===== config.mk =====
export PLATFORM = asap7
export DESIGN_NAME = qmult_seq_ctrl
export DESIGN_NICKNAME = d
export VERILOG_FILES = /design/src/rtl/qpoint_pkg.sv /design/src/rtl/q_shift_add_core.sv /design/src/rtl/qmult_seq_ctrl.sv
export SDC_FILE = /design/constraint.sdc
export NUM_CORES = 1
export LEC_CHECK = 0
export ABC_AREA = 1
export BUFFER_PORTS_ARGS = -buffer_cell BUFx2_ASAP7_75t_R
export CELL_PAD_IN_SITES_DETAIL_PLACEMENT = 1
export CELL_PAD_IN_SITES_GLOBAL_PLACEMENT = 1
export CORE_MARGIN = 3
export CORE_UTILIZATION = 50
export CORNER = TC
export DETAILED_ROUTE_END_ITERATION = 6
export PLACE_DENSITY_LB_ADDON = 0.1
export SKIP_CTS_REPAIR_TIMING = 1
export SYNTH_ARGS = -nofsm -noshare
export SYNTH_HDL_FRONTEND = slang
export SYNTH_HIERARCHICAL = 1
export SYNTH_MINIMUM_KEEP_SIZE = 0
export SYNTH_SLANG_ARGS = --single-unit

===== constraint.sdc =====
# times in ps, capacitances in fF
create_clock -name i_clk -period 490 [get_ports i_clk]
set_clock_uncertainty 15 [all_clocks]
set_input_delay 49 -clock i_clk [delete_from_list [all_inputs] [get_ports i_clk]]
set_output_delay 49 -clock i_clk [all_outputs]
set_load 0.5 [all_outputs]

===== src/rtl/qpoint_pkg.sv =====
// qpoint_pkg: shared definitions for the qpoint sequential multiplier.
//   Provides the default Q/N widths, the controller state encoding and the
//   width helpers MAG_W = N-1 (magnitude) and ACC_W = 2N-2 (full product).
package qpoint_pkg;

    localparam int Q_DEF     = 15;
    localparam int N_DEF     = 32;
    localparam int MAG_W_DEF = N_DEF - 1;
    localparam int ACC_W_DEF = 2 * N_DEF - 2;

    typedef enum logic [1:0] {
        IDLE = 2'd0,
        MULT = 2'd1,
        FIX  = 2'd2,
        DONE = 2'd3
    } state_t;

    function automatic int mag_w(input int n);
        return n - 1;
    endfunction

    function automatic int acc_w(input int n);
        return 2 * n - 2;
    endfunction

endpackage


===== src/rtl/q_shift_add_core.sv =====
// q_shift_add_core: magnitude shift-add engine for the qpoint multiplier.
//   clk, rst_n : clock, asynchronous active-low reset
//   clr        : abandon the current product (counter drained)
//   load       : latch a_mag/b_mag, clear the accumulator, arm N-1 iterations
//   step       : perform one shift-add iteration while iterations remain
//   a_mag      : multiplicand magnitude
//   b_mag      : multiplier magnitude
//   prod       : acc[ACC_W-1:Q] plus the optional rounding increment,
//                one bit wider so a rounding carry is visible
//   done       : no iterations left
module q_shift_add_core
    import qpoint_pkg::*;
#(
    parameter int N   = N_DEF,
    parameter int Q   = Q_DEF,
    parameter bit RND = 1'b0
) (
    input  logic             clk,
    input  logic             rst_n,
    input  logic             clr,
    input  logic             load,
    input  logic             step,
    input  logic [N-2:0]     a_mag,
    input  logic [N-2:0]     b_mag,
    output logic [2*N-2-Q:0] prod,
    output logic             done
);

    localparam int MAG_W = mag_w(N);
    localparam int ACC_W = acc_w(N);
    localparam int CNT_W = $clog2(N);
    localparam int PRD_W = ACC_W - Q + 1;

    logic [ACC_W-1:0] acc;
    logic [ACC_W-1:0] mcand;
    logic [MAG_W-1:0] mplier;
    logic [CNT_W-1:0] cnt;

    assign done = cnt == '0;

    // Round half up on the magnitude: bit Q-1 is the first discarded bit.
    assign prod = {1'b0, acc[ACC_W-1:Q]} + PRD_W'(RND & acc[Q-1]);

    always_ff @(posedge clk or negedge rst_n) begin
        if (!rst_n) begin
            acc    <= '0;
            mcand  <= '0;
            mplier <= '0;
            cnt    <= '0;
        end else if (clr) begin
            cnt    <= '0;
        end else if (load) begin
            acc    <= '0;
            mcand  <= {{(ACC_W-MAG_W){1'b0}}, a_mag};
            mplier <= b_mag;
            cnt    <= CNT_W'(MAG_W);
        end else if (step && !done) begin
            if (mplier[0])
                acc <= acc + mcand;
            mcand  <= mcand << 1;
            mplier <= mplier >> 1;
            cnt    <= cnt - CNT_W'(1);
        end
    end

endmodule


===== src/rtl/qmult_seq_ctrl.sv =====
// qmult_seq_ctrl: sequential sign-magnitude fixed-point multiplier controller.
//   Optional build macro QMULT_ROUND_EN: round half up instead of truncating.
//   i_clk, i_rst_n : clock, asynchronous active-low reset
//   i_flush        : synchronous abort back to IDLE, pending result dropped
//   i_valid/o_ready: operand handshake, i_a/i_b sampled on the accepting edge
//   o_valid/i_ready: result handshake, o_result/o_ovf held while waiting
//   o_busy         : high outside IDLE
module qmult_seq_ctrl
    import qpoint_pkg::*;
#(
    parameter int Q = Q_DEF,
    parameter int N = N_DEF
) (
    input  logic         i_clk,
    input  logic         i_rst_n,
    input  logic         i_flush,
    input  logic         i_valid,
    output logic         o_ready,
    input  logic [N-1:0] i_a,
    input  logic [N-1:0] i_b,
    output logic         o_valid,
    input  logic         i_ready,
    output logic [N-1:0] o_result,
    output logic         o_ovf,
    output logic         o_busy
);

    localparam int MAG_W = mag_w(N);

`ifdef QMULT_ROUND_EN
    localparam bit RND = 1'b1;
`else
    localparam bit RND = 1'b0;
`endif

    state_t           state;
    state_t           state_nxt;
    logic             sign;
    logic             accept;
    logic             core_done;
    logic             ovf;
    logic [2*N-2-Q:0] prod;
    logic [MAG_W-1:0] mag;

    assign accept  = state == IDLE && i_valid && !i_flush;
    assign o_ready = state == IDLE;
    assign o_busy  = state != IDLE;
    assign o_valid = state == DONE;

    // Anything above the magnitude field, including a rounding carry, overflows.
    assign ovf = |prod[2*N-2-Q:MAG_W];
    assign mag = ovf ? '1 : prod[MAG_W-1:0];

    // MULT is left only once the iteration counter has drained, which fixes
    // the latency at N+1 edges regardless of operand values.
    always_comb begin
        state_nxt = i_flush          ? IDLE :
                    state == IDLE    ? (i_valid ? MULT : IDLE) :
                    state == MULT    ? (core_done ? FIX : MULT) :
                    state == FIX     ? DONE :
                    i_ready          ? IDLE : DONE;
    end

    always_ff @(posedge i_clk or negedge i_rst_n) begin
        if (!i_rst_n) begin
            state    <= IDLE;
            sign     <= 1'b0;
            o_result <= '0;
            o_ovf    <= 1'b0;
        end else begin
            state <= state_nxt;
            if (accept)
                sign <= i_a[N-1] ^ i_b[N-1];
            if (i_flush) begin
                o_result <= '0;
                o_ovf    <= 1'b0;
            end else if (state == FIX) begin
                // A zero magnitude never carries a negative sign.
                o_result <= {sign & |mag, mag};
                o_ovf    <= ovf;
            end
        end
    end

    q_shift_add_core #(
        .N   (N),
        .Q   (Q),
        .RND (RND)
    ) u_core (
        .clk   (i_clk),
        .rst_n (i_rst_n),
        .clr   (i_flush),
        .load  (accept),
        .step  (state == MULT),
        .a_mag (i_a[N-2:0]),
        .b_mag (i_b[N-2:0]),
        .prod  (prod),
        .done  (core_done)
    );

endmodule


===== asap7_excerpts/config.mk =====
# From asap7/config.mk (excerpt)
# The design's config.mk overrides what is set with ?=.
export DONT_USE_CELLS          = *x1p*_ASAP7* *xp*_ASAP7*
export DONT_USE_CELLS          += SDF* ICG*
export MIN_ROUTING_LAYER       ?= M2
export MIN_CLK_ROUTING_LAYER   ?= M4
export MAX_ROUTING_LAYER       ?= M7

===== asap7_excerpts/tech.lef =====
# From asap7/lef/asap7_tech_1x_201209.lef (excerpt)
LAYER M1
  TYPE ROUTING ;
  DIRECTION VERTICAL ;
  PITCH 0.036 ;
  WIDTH 0.018 ;
END M1
LAYER M2
  TYPE ROUTING ;
  DIRECTION HORIZONTAL ;
  WIDTH 0.018 ;
  PITCH 0.045 0.036 ;
END M2
LAYER M3
  TYPE ROUTING ;
  DIRECTION VERTICAL ;
  PITCH 0.036 ;
  WIDTH 0.018 ;
END M3
LAYER M4
  TYPE ROUTING ;
  DIRECTION HORIZONTAL ;
  PITCH 0.048 ;
  WIDTH 0.024 ;
END M4
LAYER M5
  TYPE ROUTING ;
  DIRECTION VERTICAL ;
  PITCH 0.048 ;
  WIDTH 0.024 ;
END M5
LAYER M6
  TYPE ROUTING ;
  DIRECTION HORIZONTAL ;
  PITCH 0.064 ;
  WIDTH 0.032 ;
END M6
LAYER M7
  TYPE ROUTING ;
  DIRECTION VERTICAL ;
  PITCH 0.064 ;
  WIDTH 0.032 ;
  TYPE ROUTING ;
  DIRECTION VERTICAL ;
END M7
# From asap7/lef/asap7sc7p5t_28_R_1x_220121a.lef (excerpt)
SITE asap7sc7p5t
  CLASS CORE ;
  SIZE 0.054 BY 0.270 ;
END asap7sc7p5t

===== asap7_excerpts/setRC.tcl =====
# From asap7/setRC.tcl (excerpt)
# kohm/um and fF/um, for estimates until the routed wires are extracted.
set_layer_rc -layer M2 -resistance 4.62311E-02 -capacitance 1.84542E-01
set_layer_rc -layer M3 -resistance 3.63251E-02 -capacitance 1.53955E-01
set_layer_rc -layer M4 -resistance 2.03083E-02 -capacitance 1.89434E-01
set_layer_rc -layer M5 -resistance 1.93005E-02 -capacitance 1.71593E-01
set_layer_rc -layer M6 -resistance 1.18619E-02 -capacitance 1.76146E-01
set_layer_rc -layer M7 -resistance 1.25311E-02 -capacitance 1.47030E-01
set_wire_rc -signal -resistance 3.23151E-02 -capacitance 1.73323E-01
set_wire_rc -clock -resistance 5.13971E-02 -capacitance 1.44549E-01

===== asap7_excerpts/cells.lib =====
/* An excerpt, not the whole library; the values are those that the flow read. Cells: for some kinds
   of gate, the type with the most instances after synthesis (run 1). It also covers part of the
   worst setup path after layout (run 1). Delay tables are given for some arcs of that path, cut to
   the rows and columns near its slews and loads. Of an arc's conditions, only those that set its
   delay on the path are kept. Further tables are examples, with their first few index points only.
   All files have the units and conditions of the first. Everything else is left out. */
/* asap7/lib/NLDM/asap7sc7p5t_AO_RVT_TT_nldm_211120.lib.gz */
library (asap7sc7p5t_AO_RVT_TT_nldm_211120) {
  delay_model : table_lookup;
  capacitive_load_unit (1,ff);
  leakage_power_unit : "1pW";
  time_unit : "1ps";
  voltage_unit : "1V";
  nom_temperature : 25;
  nom_voltage : 0.7;
  operating_conditions (PVT_0P7V_25C) {
    process : 1;
    temperature : 25;
    voltage : 0.7;
  }
  lu_table_template (delay_template_7x7_x1) {
    variable_1 : input_net_transition;
    variable_2 : total_output_net_capacitance;
  }
  cell (AO21x2_ASAP7_75t_R) {
    area : 0.10206;
    pin (Y) {
      direction : output;
      function : "(A1 * A2) + (B)";
      max_capacitance : 92.16;
      timing () {
        related_pin : "B";
        timing_sense : positive_unate;
        timing_type : combinational;
        when : "(!A1 * A2)";
        cell_rise (delay_template_7x7_x1) {
          index_1 ("10, 20, 40, 80");
          index_2 ("2.88, 5.76");
          values ( \
            "20.7418, 26.7015", \
            "23.9607, 29.9539", \
            "29.0122, 35.1681", \
            "36.0854, 42.1554" \
          );
        }
      }
    }
    pin (A1) {
      direction : input;
      capacitance : 0.556339;
    }
    pin (A2) {
      direction : input;
      capacitance : 0.5718;
    }
    pin (B) {
      direction : input;
      capacitance : 0.572446;
    }
  }
}
/* asap7/lib/NLDM/asap7sc7p5t_INVBUF_RVT_TT_nldm_220122.lib.gz */
library (asap7sc7p5t_INVBUF_RVT_TT_nldm_211120) {
  lu_table_template (delay_template_7x7_x1) {
    variable_1 : input_net_transition;
    variable_2 : total_output_net_capacitance;
  }
  cell (BUFx10_ASAP7_75t_R) {
    area : 0.20412;
    pin (Y) {
      direction : output;
      function : "A";
      max_capacitance : 368.64;
      timing () {
        related_pin : "A";
        timing_sense : positive_unate;
        timing_type : combinational;
        cell_fall (delay_template_7x7_x1) {
          index_1 ("20, 40");
          index_2 ("46.08, 92.16, 184.32");
          values ( \
            "43.5095, 59.3371, 90.3602", \
            "50.4936, 66.3514, 97.2964" \
          );
        }
      }
    }
    pin (A) {
      direction : input;
      capacitance : 1.20694;
    }
  }
  cell (INVx1_ASAP7_75t_R) {
    area : 0.04374;
    leakage_power () {
      value : 51.1588;
    }
    pin (Y) {
      direction : output;
      function : "!A";
      max_capacitance : 46.08;
    }
    pin (A) {
      direction : input;
      capacitance : 0.619928;
    }
  }
}
/* asap7/lib/NLDM/asap7sc7p5t_OA_RVT_TT_nldm_211120.lib.gz */
library (asap7sc7p5t_OA_RVT_TT_nldm_211120) {
  lu_table_template (delay_template_7x7_x1) {
    variable_1 : input_net_transition;
    variable_2 : total_output_net_capacitance;
  }
  power_lut_template (power_template_7x7_x1) {
    variable_1 : input_transition_time;
    variable_2 : total_output_net_capacitance;
  }
  cell (OAI21x1_ASAP7_75t_R) {
    area : 0.11664;
    leakage_power () {
      value : 140.085;
    }
    pin (Y) {
      direction : output;
      function : "(!A1 * !A2) + (!B)";
      max_capacitance : 46.08;
      timing () {
        related_pin : "B";
        timing_sense : negative_unate;
        timing_type : combinational;
        when : "(!A1 * A2)";
        cell_rise (delay_template_7x7_x1) {
          index_1 ("20, 40, 80");
          index_2 ("0.72, 1.44");
          values ( \
            "10.0604, 12.2765", \
            "13.3827, 16.5399", \
            "17.9001, 22.2885" \
          );
        }
      }
      internal_power () {
        related_pin : "B";
        when : "(!A1 * A2)";
        rise_power (power_template_7x7_x1) {
          index_1 ("5, 10");
          index_2 ("0.72, 1.44, 2.88");
          values ( \
            "0.340016, 0.343668, 0.349536", \
            "0.330112, 0.336726, 0.33913" \
          );
        }
      }
    }
    pin (A1) {
      direction : input;
      capacitance : 1.1124;
    }
    pin (A2) {
      direction : input;
      capacitance : 0.952497;
    }
    pin (B) {
      direction : input;
      capacitance : 1.25069;
    }
  }
}
/* asap7/lib/NLDM/asap7sc7p5t_SEQ_RVT_TT_nldm_220123.lib */
library (asap7sc7p5t_SEQ_RVT_TT_nldm_220123) {
  lu_table_template (delay_template_7x7) {
    variable_1 : input_net_transition;
    variable_2 : total_output_net_capacitance;
  }
  power_lut_template (passive_power_template_7x1) {
    variable_1 : input_transition_time;
  }
  cell (DFFASRHQNx1_ASAP7_75t_R) {
    area : 0.37908;
    leakage_power () {
      value : 288.555;
    }
    pin (QN) {
      direction : output;
      function : "IQN";
      max_capacitance : 46.08;
      timing () {
        related_pin : "CLK";
        timing_sense : non_unate;
        timing_type : rising_edge;
        cell_rise (delay_template_7x7) {
          index_1 ("10, 20, 40");
          index_2 ("2.88, 5.76, 11.52");
          values ( \
            "66.7304, 80.8384, 105.117", \
            "70.0939, 84.197, 108.496", \
            "75.668, 89.7751, 114.05" \
          );
        }
      }
    }
    pin (CLK) {
      direction : input;
      capacitance : 0.462899;
      internal_power () {
        when : "(!D * !RESETN * !SETN * !QN)";
        rise_power (passive_power_template_7x1) {
          index_1 ("5, 10");
          values ( \
            "0.267014, 0.264108" \
          );
        }
      }
    }
    pin (D) {
      direction : input;
      capacitance : 0.561679;
    }
    pin (RESETN) {
      direction : input;
      capacitance : 0.73979;
    }
    pin (SETN) {
      direction : input;
      capacitance : 1.07945;
    }
    ff (IQN,IQNN) {
      clear : "!SETN";
      clocked_on : "CLK";
      next_state : "!D";
      preset : "!RESETN";
    }
  }
}
/* asap7/lib/NLDM/asap7sc7p5t_SIMPLE_RVT_TT_nldm_211120.lib.gz */
library (asap7sc7p5t_SIMPLE_RVT_TT_nldm_211120) {
  lu_table_template (delay_template_7x7_x1) {
    variable_1 : input_net_transition;
    variable_2 : total_output_net_capacitance;
  }
  cell (AND3x1_ASAP7_75t_R) {
    area : 0.08748;
    pin (Y) {
      direction : output;
      function : "(A * B * C)";
      max_capacitance : 46.08;
      timing () {
        related_pin : "A";
        timing_sense : positive_unate;
        timing_type : combinational;
        cell_rise (delay_template_7x7_x1) {
          index_1 ("10, 20");
          index_2 ("2.88, 5.76");
          values ( \
            "33.423, 45.264", \
            "36.242, 48.0587" \
          );
        }
      }
    }
    pin (A) {
      direction : input;
      capacitance : 0.589755;
    }
    pin (B) {
      direction : input;
      capacitance : 0.553015;
    }
    pin (C) {
      direction : input;
      capacitance : 0.55229;
    }
  }
  cell (NAND2x1_ASAP7_75t_R) {
    area : 0.08748;
    leakage_power () {
      value : 91.2355;
    }
    pin (Y) {
      direction : output;
      function : "(!A) + (!B)";
      max_capacitance : 46.08;
    }
    pin (A) {
      direction : input;
      capacitance : 0.990183;
    }
    pin (B) {
      direction : input;
      capacitance : 0.990331;
    }
  }
  cell (NAND2x2_ASAP7_75t_R) {
    area : 0.1458;
    pin (Y) {
      direction : output;
      function : "(!A) + (!B)";
      max_capacitance : 92.16;
      timing () {
        related_pin : "B";
        timing_sense : negative_unate;
        timing_type : combinational;
        cell_fall (delay_template_7x7_x1) {
          index_1 ("10, 20, 40");
          index_2 ("1.44, 2.88, 5.76, 11.52");
          values ( \
            "8.28015, 10.4692, 14.6821, 22.9604", \
            "10.3667, 13.2746, 17.8812, 26.0806", \
            "13.0418, 17.0663, 23.338, 32.9277" \
          );
        }
      }
    }
    pin (A) {
      direction : input;
      capacitance : 1.92205;
    }
    pin (B) {
      direction : input;
      capacitance : 2.03952;
    }
  }
  cell (NOR2x1_ASAP7_75t_R) {
    area : 0.08748;
    leakage_power () {
      value : 82.0628;
    }
    pin (Y) {
      direction : output;
      function : "(!A * !B)";
      max_capacitance : 46.08;
    }
    pin (A) {
      direction : input;
      capacitance : 1.00136;
    }
    pin (B) {
      direction : input;
      capacitance : 1.01718;
    }
  }
  cell (OR3x1_ASAP7_75t_R) {
    area : 0.08748;
    pin (Y) {
      direction : output;
      function : "(A) + (B) + (C)";
      max_capacitance : 46.08;
      timing () {
        related_pin : "A";
        timing_sense : positive_unate;
        timing_type : combinational;
        cell_fall (delay_template_7x7_x1) {
          index_1 ("160, 320");
          index_2 ("0.72, 1.44");
          values ( \
            "55.0486, 59.0514", \
            "72.1277, 76.5694" \
          );
        }
      }
    }
    pin (A) {
      direction : input;
      capacitance : 0.591509;
    }
    pin (B) {
      direction : input;
      capacitance : 0.553062;
    }
    pin (C) {
      direction : input;
      capacitance : 0.553348;
    }
  }
}

**After elaboration in Yosys (flattened, before gate mapping)**

Index checks and enable logic that the tools add are counted.

- Flip-flop bits (word level): 196
- Latch bits: 0
- RAM bits: 0
- ROM bits: 0
- Output and inout bits: 36
- Word-level logic and storage cells: 54
- Memories kept: 0

- Add/subtract/negate cells: 2
- Multipliers: 0
- Div/mod/pow operators: 0
- $lt $le $gt $ge: 0
- Eq/ne operators: 3
- Shifts and indexed selects: 0
- Mux-type cells: 22
- Bitwise operators: 3
- Reductions and logical operators: 16

Operators with widths:

| kind | number |
|---|---|
| $mux 62 | 5 |
| $mux 31 | 3 |
| $mux 32 | 2 |
| $add 62x62->62 | 1 |
| $reduce_or 31->1 | 1 |
| $reduce_or 16->1 | 1 |
| $mux 5 | 3 |
| $mux 2 | 6 |
| $reduce_bool 2->1 | 4 |
| $logic_not 5->1 | 1 |
| $sub 5x1->5 const B | 1 |
| $eq 2x2->1 const B | 2 |
| $logic_and 1x1->1 | 3 |
| $mux 1 | 3 |
| $reduce_and 3->1 | 1 |
| $reduce_bool 3->1 | 1 |
| $eq 2x1->1 const B | 1 |
| $logic_not 1->1 | 2 |
| $logic_not 2->1 | 1 |
| $reduce_and 2->1 | 1 |
| $and 1x1->1 | 1 |
| $not 1->1 | 1 |
| $xor 1x1->1 | 1 |

**Depth between registers and ports, before layout**

Gate-level depths: netlist (run 1).

- Depth in word-level cells: 6
- Depth in mapped cells: 13
- Mapped depth without buffers: 12

**Cells and area by module**

The synthesis (run 1) kept the hierarchy.

By module, submodules not included:

| module | times used | cells an instance | area each (um^2) | sequential area each (um^2) |
|---|---|---|---|---|
| q_shift_add_core | 1 | 1754 | 215.740 | 60.653 |
| qmult_seq_ctrl | 1 | 214 | 30.822 | 13.647 |

**Worst setup path after synthesis (run 1)**

OpenSTA, ideal clock, no wires.

- Kind: reg-to-reg
- From: register state[0]
- To: register u_core.acc[22]
- Data arrival time: 343.9 ps
- Data required time: 448.2 ps
- Path slack: 104.3 ps
- Cell stages (with the launch flop): 14
- Path buffers: 5
- Period minus slack after synthesis: 385.7 ps
- Cells stage by stage: DFFASRHQNx1 > BUFx6f > AND2x4 > AND3x1 > BUFx3 > BUFx2 > INVx1 > AND2x2 > NOR2x2 > AND2x2 > BUFx6f > BUFx6f > OAI21x1 > OAI22x1

- Cells in the longest elaborated chain, start to end: 5
- Elaborated cells between the ends (all ways): 9

RTL lines:

| element | line | source |
|---|---|---|
| from (decl) | qmult_seq_ctrl.sv:36 | `state_t state;` |
| from (signal assigned) | qmult_seq_ctrl.sv:71 | `state <= state_nxt;` |
| $logic_not 2->1 * | n/a |  |
| via o_ready | qmult_seq_ctrl.sv:18 | `output logic o_ready,` |
| $logic_and 1x1->1 * (2 in series) | qmult_seq_ctrl.sv:45 | `assign accept = state == IDLE && i_valid && !i_flush;` |
| via accept | qmult_seq_ctrl.sv:39 | `logic accept;` |
| $reduce_bool 2->1 (no source line) | n/a |  |
| $reduce_and 3->1 (no source line) | n/a |  |
| to (signal assigned) | q_shift_add_core.sv:59 | `acc <= acc + mcand;` |
| to (decl) | q_shift_add_core.sv:34 | `logic [ACC_W-1:0] acc;` |

The timed path passes the listed nets; every way through them passes the cells marked *.
A chain may end at the register's enable or synchronous reset.

**Final worst setup path (run 1)**

- From: register state[0]
- To: register u_core.mcand[33]

- Cells in the longest elaborated chain, start to end: 5
- Elaborated cells between the ends (all ways): 8

RTL lines:

| element | line | source |
|---|---|---|
| $logic_not 2->1 | qmult_seq_ctrl.sv:45 |  |
| $logic_and 1x1->1 (2 in series) | qmult_seq_ctrl.sv:45 |  |
| $reduce_bool 2->1 (no source line) | n/a |  |
| $reduce_and 2->1 (no source line) | n/a |  |
| to (signal assigned) | q_shift_add_core.sv:54 | `mcand <= {{(ACC_W-MAG_W){1'b0}}, a_mag};` |
| to (signal assigned) | q_shift_add_core.sv:60 | `mcand <= mcand << 1;` |
| to (decl) | q_shift_add_core.sv:35 | `logic [ACC_W-1:0] mcand;` |

Several ways; a longest one is shown, not always the timed one.

**Use of the excerpt's cells after synthesis (run 1)**

Instances and area:

| cell | number | total area (um^2) |
|---|---|---|
| NAND2x1 | 304 | 26.594 |
| OAI21x1 | 259 | 30.210 |
| NOR2x1 | 223 | 19.508 |
| INVx1 | 217 | 9.492 |
| DFFASRHQNx1 | 196 | 74.300 |
| OR3x1 | 34 | 2.974 |
| AO21x2 | 22 | 2.245 |
| NAND2x2 | 6 | 0.875 |
| AND3x1 | 4 | 0.350 |
| other types (30) | 703 | 80.015 |
| total | 1968 | 246.562 |

**Cell delays on the worst setup path of the routed design (run 1)**

With extracted wires. A load is pins plus wire; the timer also models wire resistance, so a delay can differ from the table's value at that load.

- Kind: reg-to-reg
- Clock arrival at the launching flip-flop: 83.3 ps

Arc by arc:

| cell | arc | transitions | wire delay to the input (ps) | input transition (ps) | load (fF) | cell delay (ps) |
|---|---|---|---|---|---|---|
| DFFASRHQNx1 | CLK to QN | rise to rise | 0.0 | 15.1 | 6.26 | 84.5 |
| AND2x4 | B to Y | rise to rise | 0.3 | 68.9 | 2.14 | 32.0 |
| AND3x1 | A to Y | rise to rise | 0.1 | 11.6 | 3.22 | 35.2 |
| AO21x2 | B to Y | rise to rise | 0.2 | 34.7 | 5.36 | 32.7 |
| NAND2x2 | B to Y | rise to fall | 0.4 | 29.7 | 5.34 | 19.5 |
| BUFx10 | A to Y | fall to fall | 0.4 | 25.0 | 95.44 | 40.7 |
| OR3x1 | A to Y | fall to fall | 89.3 | 281.3 | 1.38 | 71.9 |
| OAI21x1 | B to Y | fall to rise | 0.1 | 21.8 | 0.62 | 10.0 |

- Data arrival time: 500.7 ps
- Data required time: 532.8 ps
- Path slack: 32.1 ps

==> Flow_metrics.wiki, run 1 <==
{| class="wikitable"
! Metric !! Value
|-
| Result of the run || complete, no violations
|-
| Maximum resistive drop on vdd || 4.86 mV
|-
| H-Tree Level Count || 4
|-
| Critical path capture point || u_core/mcand[33]
|-
| Number of nets still failing antenna checks after routing || 0
|-
| DP HPWL || 4750 µm
|-
| Worst slew pin tran || 291 ps
|-
| Cell area after synthesis || 247 µm²
|-
| Min cycle time layout || 458 ps
|-
| Layout cell share with drive strength beyond 1 || 24.4%
|-
| Sinks on the clock net || 196
|-
| Final standard cell count with taps included and fillers excluded || 2411
|-
| Worst endpoint data arrival time || 501 ps
|-
| Via count normalized by instance count || 7.38
|-
| Type of the tightest min-delay check || primary input to flip-flop
|-
| Worst Setup Slack, final || 32.1 ps
|-
| Fill cells || 3562
|-
| Slack of the worst reg-to-reg path || 32 ps
|-
| Overall power of the completed layout || 4.19 mW
|-
| Area added between synthesis and finish || 10.5%
|-
| Total global routing overflow || 0
|-
| Start of the worst register-to-register path || state[0]
|-
| Gate count of the mapped netlist || 1968
|-
| CTS Buf Count || 17
|-
| Total GRT Usage || 8.91%
|-
| Final worst path period share || 93.4%
|-
| Share of the yosys chip area belonging to registers || 30.1%
|-
| Yosys warnings || 33
|-
| Number of cell instances on the worst register-to-register path || 7
|-
| Most common cell in the netlist || NAND2x1_ASAP7_75t_R
|-
| Cell Rows || 81
|-
| Total negative setup slack || 0 ps
|-
| Clk Latency, worst-skew pair || 90 ps
|-
| TritonCTS clock tree || built
|-
| Global-route wire length before repair || 9010 µm
|-
| Fraction of registers with async set/reset || 100%
|-
| Total wire length || 6080 µm
|-
| Unique masters post-synth || 39
|-
| Relative slew margins || 9.01%
|-
| Cell with the largest stage delay on the worst path || DFFASRHQNx1_ASAP7_75t_R
|-
| Vias after detailed routing || 17800
|-
| Required time of the critical path || 533 ps
|-
| Number of global-route vias before repair || 16200
|-
| Max-slew violation total from the final report || 0
|-
| Longest individual stage delay on the worst path || 84 ps
|-
| Synthesis-stage register bit count || 196
|-
| Initial Util || 50.9%
|-
| Static leakage || 196 nW
|-
| Critical Path Source || state[0]
|-
| Endpoint class of the critical path || flip-flop
|-
| Final weighted congestion of routability-driven global placement || 0.600
|-
| Port buffer count || 104
|-
| Antenna Diode Count || 0
|-
| Path type of the worst setup path || flip-flop to flip-flop
|-
| Area leader, netlist || DFFASRHQNx1_ASAP7_75t_R
|-
| Hold Vio Cnt, Final || 0
|-
| Peak fanout along the critical path || 93
|-
| Power per cell area || 15400 nW/µm²
|-
| Overall die width || 28.2 µm
|-
| Worst reg2reg endpoint || u_core/mcand[33]
|-
| Biggest area contributors in the synthesized netlist || DFFASRHQNx1_ASAP7_75t_R, OAI21x1_ASAP7_75t_R, NAND2x1_ASAP7_75t_R, NOR2x1_ASAP7_75t_R, AOI21x1_ASAP7_75t_R
|-
| Die boundary height || 28.2 µm
|-
| Cells traversed along the worst timing path || AND2x4 > AND3x1 > AO21x2 > NAND2x2 > BUFx10 > OR3x1 > OAI21x1
|-
| Type of element launching the critical path || flip-flop
|-
| Number of instances in the placed design || 2281
|-
| Number of ports placed on the die boundary || 105
|-
| Max Buffers Root-to-Sink || 2
|-
| Commonest register cell after synthesis || DFFASRHQNx1_ASAP7_75t_R
|-
| Setup WS pre-CTS || 83.5 ps
|-
| Per-cell routed wire length || 2.52 µm
|-
| Core utilization of the finished layout || 56.2%
|-
| Kind of cell adding the most delay to the critical path || simple AND/OR/NAND/NOR gates
|-
| Avg Synthesized Cell Area || 0.125 µm²
|-
| Die Outline Area || 796 µm²
|-
| Count of buffer and inverter cells on the critical path || 1
|-
| Maximum clock frequency || 2.18 GHz
|-
| Number of violations of the max-capacitance limit || 0
|-
| Synth top area share || 30.1%
|-
| Pre-Repair DR Iteration Count || 4
|-
| Leading post-synthesis cells by instance count || NAND2x1_ASAP7_75t_R, OAI21x1_ASAP7_75t_R, NOR2x1_ASAP7_75t_R
|-
| Clock slew at the register clock pins of the worst setup and hold paths || 15 ps
|-
| Core area || 484 µm²
|-
| Maximum number of pins on one net before global-route repair || 94
|-
| RSZ-0062 raised after global routing || no
|-
| Setup Viol. Count Final || 0
|-
| Post-detailed-route DRC marker count || 0
|-
| DRC violation total after the first TritonRoute iteration || 275
|-
| Layout net count || 2306
|-
| Clock Tree Root || BUFx8_ASAP7_75t_R
|-
| Total stage count of the critical path || 7
|}
layout make-up:
cell class              count  area [µm²]  share of cell area (%)
tie cells                 197        8.62                    3.16
multi-input cells        1386         150                    54.9
well taps                 162        4.72                    1.73
flip-flops and latches    196        74.3                    27.3
inverters                 222        9.84                    3.61
clock inverters            13        2.95                    1.08
clock buffers              19        5.69                    2.09
repair buffers            216        16.7                    6.13
where the power goes:
part	leakage, nW	internal (mW)	total, mW	switching, mW
registers	33.0	0.723	1.05	0.326
clock network	11.0	0.267	0.497	0.230
logic	152	0.996	2.65	1.65
total	196	1.99	4.19	2.21
worst min path at each step:
stage,from,end,cells after the start
finish,i_a[29],u_core/mcand[29],5
global route,i_a[1],u_core/mcand[1],3
CTS,i_rst_n,o_ovf,1
detailed placement,i_rst_n,o_ovf,1
global placement,i_rst_n,o_ovf,1
floorplan,i_rst_n,o_ovf,0
worst register-to-register path: stages (launching register included):
cell                     delay [ps]
DFFASRHQNx1_ASAP7_75t_R          84
AND2x4_ASAP7_75t_R               32
AND3x1_ASAP7_75t_R               35
AO21x2_ASAP7_75t_R               33
NAND2x2_ASAP7_75t_R              20
BUFx10_ASAP7_75t_R               41
OR3x1_ASAP7_75t_R               161
OAI21x1_ASAP7_75t_R              10
per-stage QoR:
step                      hold WS, ps  cell area (µm²)
after global routing           -0.487              272
after detailed placement         41.4              257
after floorplan                  12.8              255
after CTS                       -54.7              265
after global placement           41.0              257
final                            3.86              272
registers in the layout, summed over array words and instances (netlist names):
name / cells
u_core/acc: 62
u_core/mcand: 62
o_result: 32
u_core/mplier: 31
u_core/cnt: 5
state: 2
o_ovf: 1
sign: 1
placed cells by master, fill, tap and decap left out, types with 67 or more instances in the layout:
cell / n
AOI21x1_ASAP7_75t_R: 164
NAND2x1_ASAP7_75t_R: 304
BUFx2_ASAP7_75t_R: 201
AND2x2_ASAP7_75t_R: 71
DFFASRHQNx1_ASAP7_75t_R: 196
XOR2x2_ASAP7_75t_R: 67
NOR2x1_ASAP7_75t_R: 223
INVx1_ASAP7_75t_R: 216
TIEHIx1_ASAP7_75t_R: 196
OAI21x1_ASAP7_75t_R: 259
layer usage:
layer / share of wire [%] / vias up / GRT usage [%] / wire length, µm
M7: 0 / - / 0 / 0
M6: 0 / 0 / 0 / 0
M5: 2.3 / 0 / 1.82 / 138
M4: 8.7 / 79 / 3.15 / 528
M3: 52 / 820 / 19.0 / 3160
M2: 37 / 10200 / 19.1 / 2250
M1: - / 6665 / - / -
kinds of logic after synthesis:
group | after synthesis | synth area share [%]
AOI/OAI and AO/OA | 610 | 29.0
adders and majority gates | 2 | 0.136
other | 3 | 0.0532
DFF | 196 | 30.1
xor gates and xnor gates | 100 | 6.50
buffers and inverters | 383 | 9.16
and+or+nand+nor | 674 | 25.0
(Power assumes the default switching activity.)
==> run 2: changes to the inputs <==
clock period = 500 ps   (was 490 ps; I/O delays follow)
==> Flow_metrics.wiki, run 2 (synthesis results as in run 1) <==
{| class="wikitable"
! Metric !! Value
|-
| Area added between synthesis and finish || 9.63%
|-
| Port buffer count || 104 (unchanged)
|-
| Power per cell area || 15100 nW/µm² (-1.6%)
|-
| Per-cell routed wire length || 2.50 µm (-0.85%)
|-
| Total wire length || 5990 µm (-1.5%)
|-
| Vias after detailed routing || 17600 (-0.92%)
|-
| Maximum resistive drop on vdd || 4.88 mV (+0.45%)
|-
| Required time of the critical path || 542 ps (+9 ps)
|-
| Start of the worst register-to-register path || state[0]
|-
| Post-detailed-route DRC marker count || 0 (unchanged)
|-
| DP HPWL || 4750 µm (about the same)
|-
| Final worst path period share || 90.6% (-2.8 points)
|-
| Max-slew violation total from the final report || 0 (unchanged)
|-
| Min cycle time layout || 453 ps (-4.88 ps)
|-
| Critical Path Source || state[0]
|-
| Clk Latency, worst-skew pair || 86 ps (-4 ps)
|-
| Total negative setup slack || 0 ps (unchanged)
|-
| Total global routing overflow || 0 (unchanged)
|-
| Type of element launching the critical path || flip-flop
|-
| Clock Tree Root || BUFx8_ASAP7_75t_R
|-
| Clock slew at the register clock pins of the worst setup and hold paths || 16 ps (about the same)
|-
| Antenna Diode Count || 0 (unchanged)
|-
| Number of global-route vias before repair || 16000 (-1.2%)
|-
| Result of the run || complete, no violations
|-
| Detailed-routed wire length on M4 || 500 µm (-5.3%)
|-
| Die boundary height || 28.2 µm (unchanged)
|-
| Path type of the worst setup path || flip-flop to flip-flop
|-
| M2 WL || 2250 µm (-0.13%)
|-
| TritonCTS clock tree || built
|-
| Type of the tightest min-delay check || primary input to flip-flop
|-
| RSZ-0062 raised after global routing || no
|-
| Static leakage || 195 nW (-0.66%)
|-
| Number of cell instances on the worst register-to-register path || 7 (unchanged)
|-
| Global-route wire length before repair || 8900 µm (-1.3%)
|-
| Peak fanout along the critical path || 71 (-24%)
|-
| Cell Rows || 81 (unchanged)
|-
| Max Buffers Root-to-Sink || 2 (unchanged)
|-
| Overall power of the completed layout || 4.09 mW (-2.4%)
|-
| Die Outline Area || 796 µm² (unchanged)
|-
| Leading cell type in the layout, fill and taps excluded || NAND2x1_ASAP7_75t_R
|-
| Worst slew pin tran || 292 ps (+0.459 ps)
|-
| Relative slew margins || 8.87% (-0.14 points)
|-
| Most used cells in the layout excluding fill and tap cells || NAND2x1_ASAP7_75t_R, OAI21x1_ASAP7_75t_R, NOR2x1_ASAP7_75t_R, INVx1_ASAP7_75t_R
|-
| Layout net count || 2290 (-0.69%)
|-
| DRC violation total after the first TritonRoute iteration || 237 (-14%)
|-
| Worst reg2reg endpoint || u_core/mcand[26]
|-
| Maximum number of pins on one net before global-route repair || 95 (+1.1%)
|-
| Total GRT Usage || 8.80% (-0.10 points)
|-
| Biggest regs || u_core/acc x62, u_core/mcand x62, o_result x32
|-
| Hold slack || 5.67 ps (+1.81 ps)
|-
| Pre-Repair DR Iteration Count || 4 (unchanged)
|-
| Setup Viol. Count Final || 0 (unchanged)
|-
| Number of violations of the max-capacitance limit || 0 (unchanged)
|-
| Endpoint class of the critical path || flip-flop
|-
| Core area || 484 µm² (unchanged)
|-
| Number of ports placed on the die boundary || 105 (unchanged)
|-
| H-Tree Level Count || 4 (unchanged)
|-
| Critical path capture point || u_core/mcand[26]
|-
| Fill cells || 3543 (-0.53%)
|-
| Layout cell share with drive strength beyond 1 || 23.8% (-0.54 points)
|-
| Overall die width || 28.2 µm (unchanged)
|-
| Worst endpoint data arrival time || 495 ps (-6 ps)
|-
| Via count normalized by instance count || 7.36 (-0.26%)
|-
| Hold Vio Cnt, Final || 0 (unchanged)
|-
| Setup WS pre-CTS || 77.0 ps (-6.52 ps)
|-
| CTS Buf Count || 17 (unchanged)
|-
| Initial Util || 50.9% (unchanged)
|-
| Sinks on the clock net || 196 (unchanged)
|-
| M3 routed WL || 3090 µm (-2.2%)
|-
| Maximum clock frequency || 2.21 GHz (+1.1%)
|-
| Final weighted congestion of routability-driven global placement || 0.593 (-1.3%)
|-
| Worst Setup Slack, final || 47.0 ps (+14.9 ps)
|-
| Slack of the worst reg-to-reg path || 47 ps (+15 ps)
|-
| Number of nets still failing antenna checks after routing || 0 (unchanged)
|}
[run 2: worst min path at each step]
stage | start | to | cells after the start
after CTS | i_rst_n | o_ovf | 1
after global routing | i_a[15] | u_core/mcand[15] | 5
after floorplan | i_rst_n | o_ovf | 0
final | i_a[11] | u_core/mcand[11] | 5
after detailed placement | u_core/mplier[16] | u_core/mplier[16] | 1
after global placement | u_core/mplier[8] | u_core/mplier[8] | 1
[run 2: metal layers]
metal,share of wire [%],GRT usage (%)
M7,0,0
M6,0,0
M5,2.5,1.92
M4,8.3,2.91
M3,52,18.5
M2,38,19.3
[run 2: area by class of cell]
| class | count | area (µm²) | area share [%] |
|---|---|---|---|
| inverters | 222 | 9.84 | 3.64 |
| clock inverters | 9 | 1.62 | 0.599 |
| clock buffers | 23 | 6.21 | 2.30 |
| repair buffers | 200 | 15.4 | 5.71 |
| multi-input cells | 1386 | 150 | 55.3 |
| flip-flops and latches | 196 | 74.3 | 27.5 |
| well taps | 162 | 4.72 | 1.75 |
| tie cells | 197 | 8.62 | 3.19 |
[run 2: metrics by stage]
| step | instances | util (%) | instance area (µm²) |
|---|---|---|---|
| 2_1_floorplan | 2162 | - | 255 |
| 3_3_place_gp | 2283 | 53.0 | 257 |
| 3_5_place_dp | 2283 | 53.0 | 257 |
| 4_1_cts | 2315 | 54.6 | 264 |
| 5_1_grt | 2395 | 55.8 | 270 |
| 6_report | 2395 | 55.8 | 270 |
[run 2: worst max-delay path, cell delays in order (launching register included)]
cell and delay, ps:
DFFASRHQNx1_ASAP7_75t_R 85, AND2x4_ASAP7_75t_R 34, AND3x1_ASAP7_75t_R 26, AO21x2_ASAP7_75t_R 40, NAND2x2_ASAP7_75t_R 32, INVx3_ASAP7_75t_R 57, OA211x2_ASAP7_75t_R 83, AOI21x1_ASAP7_75t_R 16
[run 2: power breakdown]
group          internal [mW]  switching (mW)
clock                  0.272           0.209
sequential             0.709           0.318
combinational          0.974            1.61
==> run 3: changes to the inputs <==
ABC_AREA = unset   (was 1)
==> Flow_metrics.wiki, run 3 <==
{| class="wikitable"
! Metric !! Value
|-
| Min cycle time layout || 467 ps (+14.3 ps)
|-
| DRC violation total after the first TritonRoute iteration || 408 (+72%)
|-
| Type of the tightest min-delay check || primary input to flip-flop
|-
| Gate count of the mapped netlist || 1797 (-8.7%)
|-
| Peak fanout along the critical path || 6 (-92%)
|-
| Max-slew violation total from the final report || 0 (unchanged)
|-
| Share of the yosys chip area belonging to registers || 31.1% (+0.94 points)
|-
| Sinks on the clock net || 196 (unchanged)
|-
| Sw Share || 44.9% (-7.3 points)
|-
| Most used cells in the layout excluding fill and tap cells || DFFASRHQNx1_ASAP7_75t_R, TIEHIx1_ASAP7_75t_R, BUFx2_ASAP7_75t_R, INVx1_ASAP7_75t_R, NAND2x1_ASAP7_75t_R
|-
| RSZ-0062 raised after global routing || no
|-
| Global-route wire length before repair || 8780 µm (-1.4%)
|-
| Final worst path period share || 93.5% (+2.9 points)
|-
| Storage cell area || 74.3 µm² (unchanged)
|-
| H-Tree Level Count || 4 (unchanged)
|-
| Number of violations of the max-capacitance limit || 0 (unchanged)
|-
| Detailed-routed wire length on M4 || 541 µm (+8.2%)
|-
| Result of the run || complete, no violations
|-
| Number of ports placed on the die boundary || 105 (unchanged)
|-
| TritonCTS clock tree || built
|-
| Biggest regs || u_core/acc x62, u_core/mcand x62, o_result x32
|-
| Unique masters post-synth || 48 (+23%)
|-
| Total negative setup slack || 0 ps (unchanged)
|-
| Total wire length || 5970 µm (-0.33%)
|-
| Fill cells || 3324 (-6.2%)
|-
| Biggest area contributors in the synthesized netlist || DFFASRHQNx1_ASAP7_75t_R, OAI21x1_ASAP7_75t_R, OA211x2_ASAP7_75t_R, XOR2x2_ASAP7_75t_R, NAND2x1_ASAP7_75t_R
|-
| Clock Tree Root || BUFx8_ASAP7_75t_R
|-
| Total GRT Usage || 8.90% (+0.092 points)
|-
| Sequential share of power || 26.0% (+0.9 points)
|-
| M3 routed WL || 3090 µm (about the same)
|-
| Cell Rows || 80 (-1.2%)
|-
| Layout net count || 2103 (-8.2%)
|-
| DP HPWL || 4420 µm (-7.0%)
|-
| Setup WS pre-CTS || 41.3 ps (-35.6 ps)
|-
| Pre-Repair DR Iteration Count || 4 (unchanged)
|-
| Synth top area share || 31.1% (+0.94 points)
|-
| Avg Synthesized Cell Area || 0.133 µm² (+6.2%)
|-
| Power per cell area || 15500 nW/µm² (+2.1%)
|-
| Relative slew margins || 23.0% (+14 points)
|-
| Clk pwr share || 11.9% (+0.2 points)
|-
| Multi-input gate area in the final layout || 141 µm² (-5.4%)
|-
| Setup Viol. Count Final || 0 (unchanged)
|-
| Vias after detailed routing || 17700 (+0.39%)
|-
| Endpoint class of the critical path || flip-flop
|-
| Final standard cell count with taps included and fillers excluded || 2206 (-7.9%)
|-
| Worst Setup Slack, final || 32.7 ps (-14.3 ps)
|-
| Clock slew at the register clock pins of the worst setup and hold paths || 15 ps (about the same)
|-
| Commonest register cell after synthesis || DFFASRHQNx1_ASAP7_75t_R
|-
| Area leader, netlist || DFFASRHQNx1_ASAP7_75t_R
|-
| Clk Latency, worst-skew pair || 86 ps (about the same)
|-
| Post-detailed-route DRC marker count || 0 (unchanged)
|-
| Worst slew pin tran || 247 ps (-45.1 ps)
|-
| Path type of the worst setup path || flip-flop to flip-flop
|-
| Core area || 471 µm² (-2.7%)
|-
| Via count normalized by instance count || 8.02 (+9.0%)
|-
| Type of element launching the critical path || flip-flop
|-
| Number of nets still failing antenna checks after routing || 0 (unchanged)
|-
| Final weighted congestion of routability-driven global placement || 0.608 (+2.6%)
|-
| Internal power || 2.22 mW (+14%)
|-
| Number of instances in the placed design || 2098 (-8.1%)
|-
| Layout cell share with drive strength beyond 1 || 40.1% (+16 points)
|-
| Hold Vio Cnt, Final || 0 (unchanged)
|-
| Antenna Diode Count || 0 (unchanged)
|-
| Maximum clock frequency || 2.14 GHz (-3.1%)
|-
| Maximum resistive drop on vdd || 5.75 mV (+18%)
|-
| Die Outline Area || 777 µm² (-2.4%)
|-
| Initial Util || 50.7% (-0.18 points)
|-
| Port buffer count || 104 (unchanged)
|-
| Fraction of registers with async set/reset || 100% (unchanged)
|-
| CTS Buf Count || 17 (unchanged)
|-
| Total net switching power || 1.81 mW (-15%)
|-
| Area added between synthesis and finish || 9.17%
|-
| Maximum number of pins on one net before global-route repair || 148 (+56%)
|-
| Yosys warnings || 33 (unchanged)
|-
| M2 WL || 2180 µm (-3.0%)
|-
| Combinational fraction of design power || 62.0% (-1.2 points)
|-
| Synthesis-stage register bit count || 196 (unchanged)
|-
| Worst endpoint data arrival time || 514 ps (+19 ps)
|-
| Max Buffers Root-to-Sink || 2 (unchanged)
|-
| Most common cell in the netlist || DFFASRHQNx1_ASAP7_75t_R
|-
| Static leakage || 204 nW (+4.5%)
|-
| Per-cell routed wire length || 2.71 µm (+8.2%)
|-
| Number of global-route vias before repair || 15900 (-0.71%)
|-
| Core utilization of the finished layout || 55.4% (-0.43 points)
|-
| Die boundary height || 27.9 µm (-1.2%)
|-
| Leading post-synthesis cells by instance count || DFFASRHQNx1_ASAP7_75t_R, BUFx2_ASAP7_75t_R, INVx1_ASAP7_75t_R
|-
| Required time of the critical path || 547 ps (+5 ps)
|-
| Hold slack || 5.43 ps (-0.233 ps)
|-
| Total global routing overflow || 0 (unchanged)
|-
| Overall die width || 27.9 µm (-1.2%)
|-
| Cell area after synthesis || 239 µm² (-3.0%)
|}
## run 3: worst paths after layout
path                                    end             start  cells past startpoint  slack (ps)
setup / recovery             u_core/acc[42]   u_core/mcand[0]                     12          33
hold / removal             u_core/mplier[6]            i_b[6]                      5           5
setup reg to reg             u_core/acc[42]   u_core/mcand[0]                     12          33
hold reg to reg            u_core/mplier[3]  u_core/mplier[3]                      1          42
max in group asynchronous    u_core/acc[56]           i_rst_n                      4         362
min in group asynchronous  u_core/mcand[45]           i_rst_n                      4           7
## run 3: metal layers
metal,vias to the layer above,GRT usage (%),part of all wire (%)
M7,-,0,0
M6,0,0,0
M5,0,2.32,2.5
M4,111,2.95,9.1
M3,911,18.7,52
M2,10300,19.2,37
M1,6420,-,-
## run 3: cells by family after synthesis
logic type | Yosys count | synth area share, %
other | 3 | 0.0549
buffers and inverters | 349 | 9.69
adder cells (fa/ha/maj) | 57 | 3.16
XOR/XNOR | 137 | 9.26
AND/OR/NAND/NOR | 484 | 18.5
flip-flops | 196 | 31.1
AO/OA/AOI/OAI | 571 | 28.3
## run 3: power by group through the flow
stage,sequential [mW],clock (mW),combinational (mW)
after CTS,1.05,0.485,2.48
final,1.05,0.482,2.50
after detailed placement,1.06,0,2.48
after global placement,1.05,0,2.45
after floorplan,0.856,0,2.45
after global routing,1.07,0.502,2.61
## run 3: area by class of cell
cell class	instances	area share (%)
clock buffers	20	2.26
flip-flops and latches	196	28.5
repair buffers	228	6.97
tie cells	197	3.30
well taps	160	1.79
multi-input cells	1249	54.2
inverters	144	2.41
clock inverters	12	0.598
## run 3: metrics by stage
stage | power [mW] | cell area (µm²)
CTS | 4.02 | 255
global route | 4.18 | 261
finish | 4.03 | 261
floorplan | 3.31 | 248
detailed placement | 3.53 | 248
global placement | 3.50 | 248
## run 3: critical path, cell delays in order (launching register included)
cell	delay [ps]
DFFASRHQNx1_ASAP7_75t_R	78
OR2x2_ASAP7_75t_R	34
FAx1_ASAP7_75t_R	30
INVx1_ASAP7_75t_R	18
MAJx2_ASAP7_75t_R	33
OAI21x1_ASAP7_75t_R	21
AND3x1_ASAP7_75t_R	31
OR2x2_ASAP7_75t_R	26
AOI211x1_ASAP7_75t_R	41
OA21x2_ASAP7_75t_R	37
XOR2x2_ASAP7_75t_R	36
AND3x1_ASAP7_75t_R	25
AO21x1_ASAP7_75t_R	16
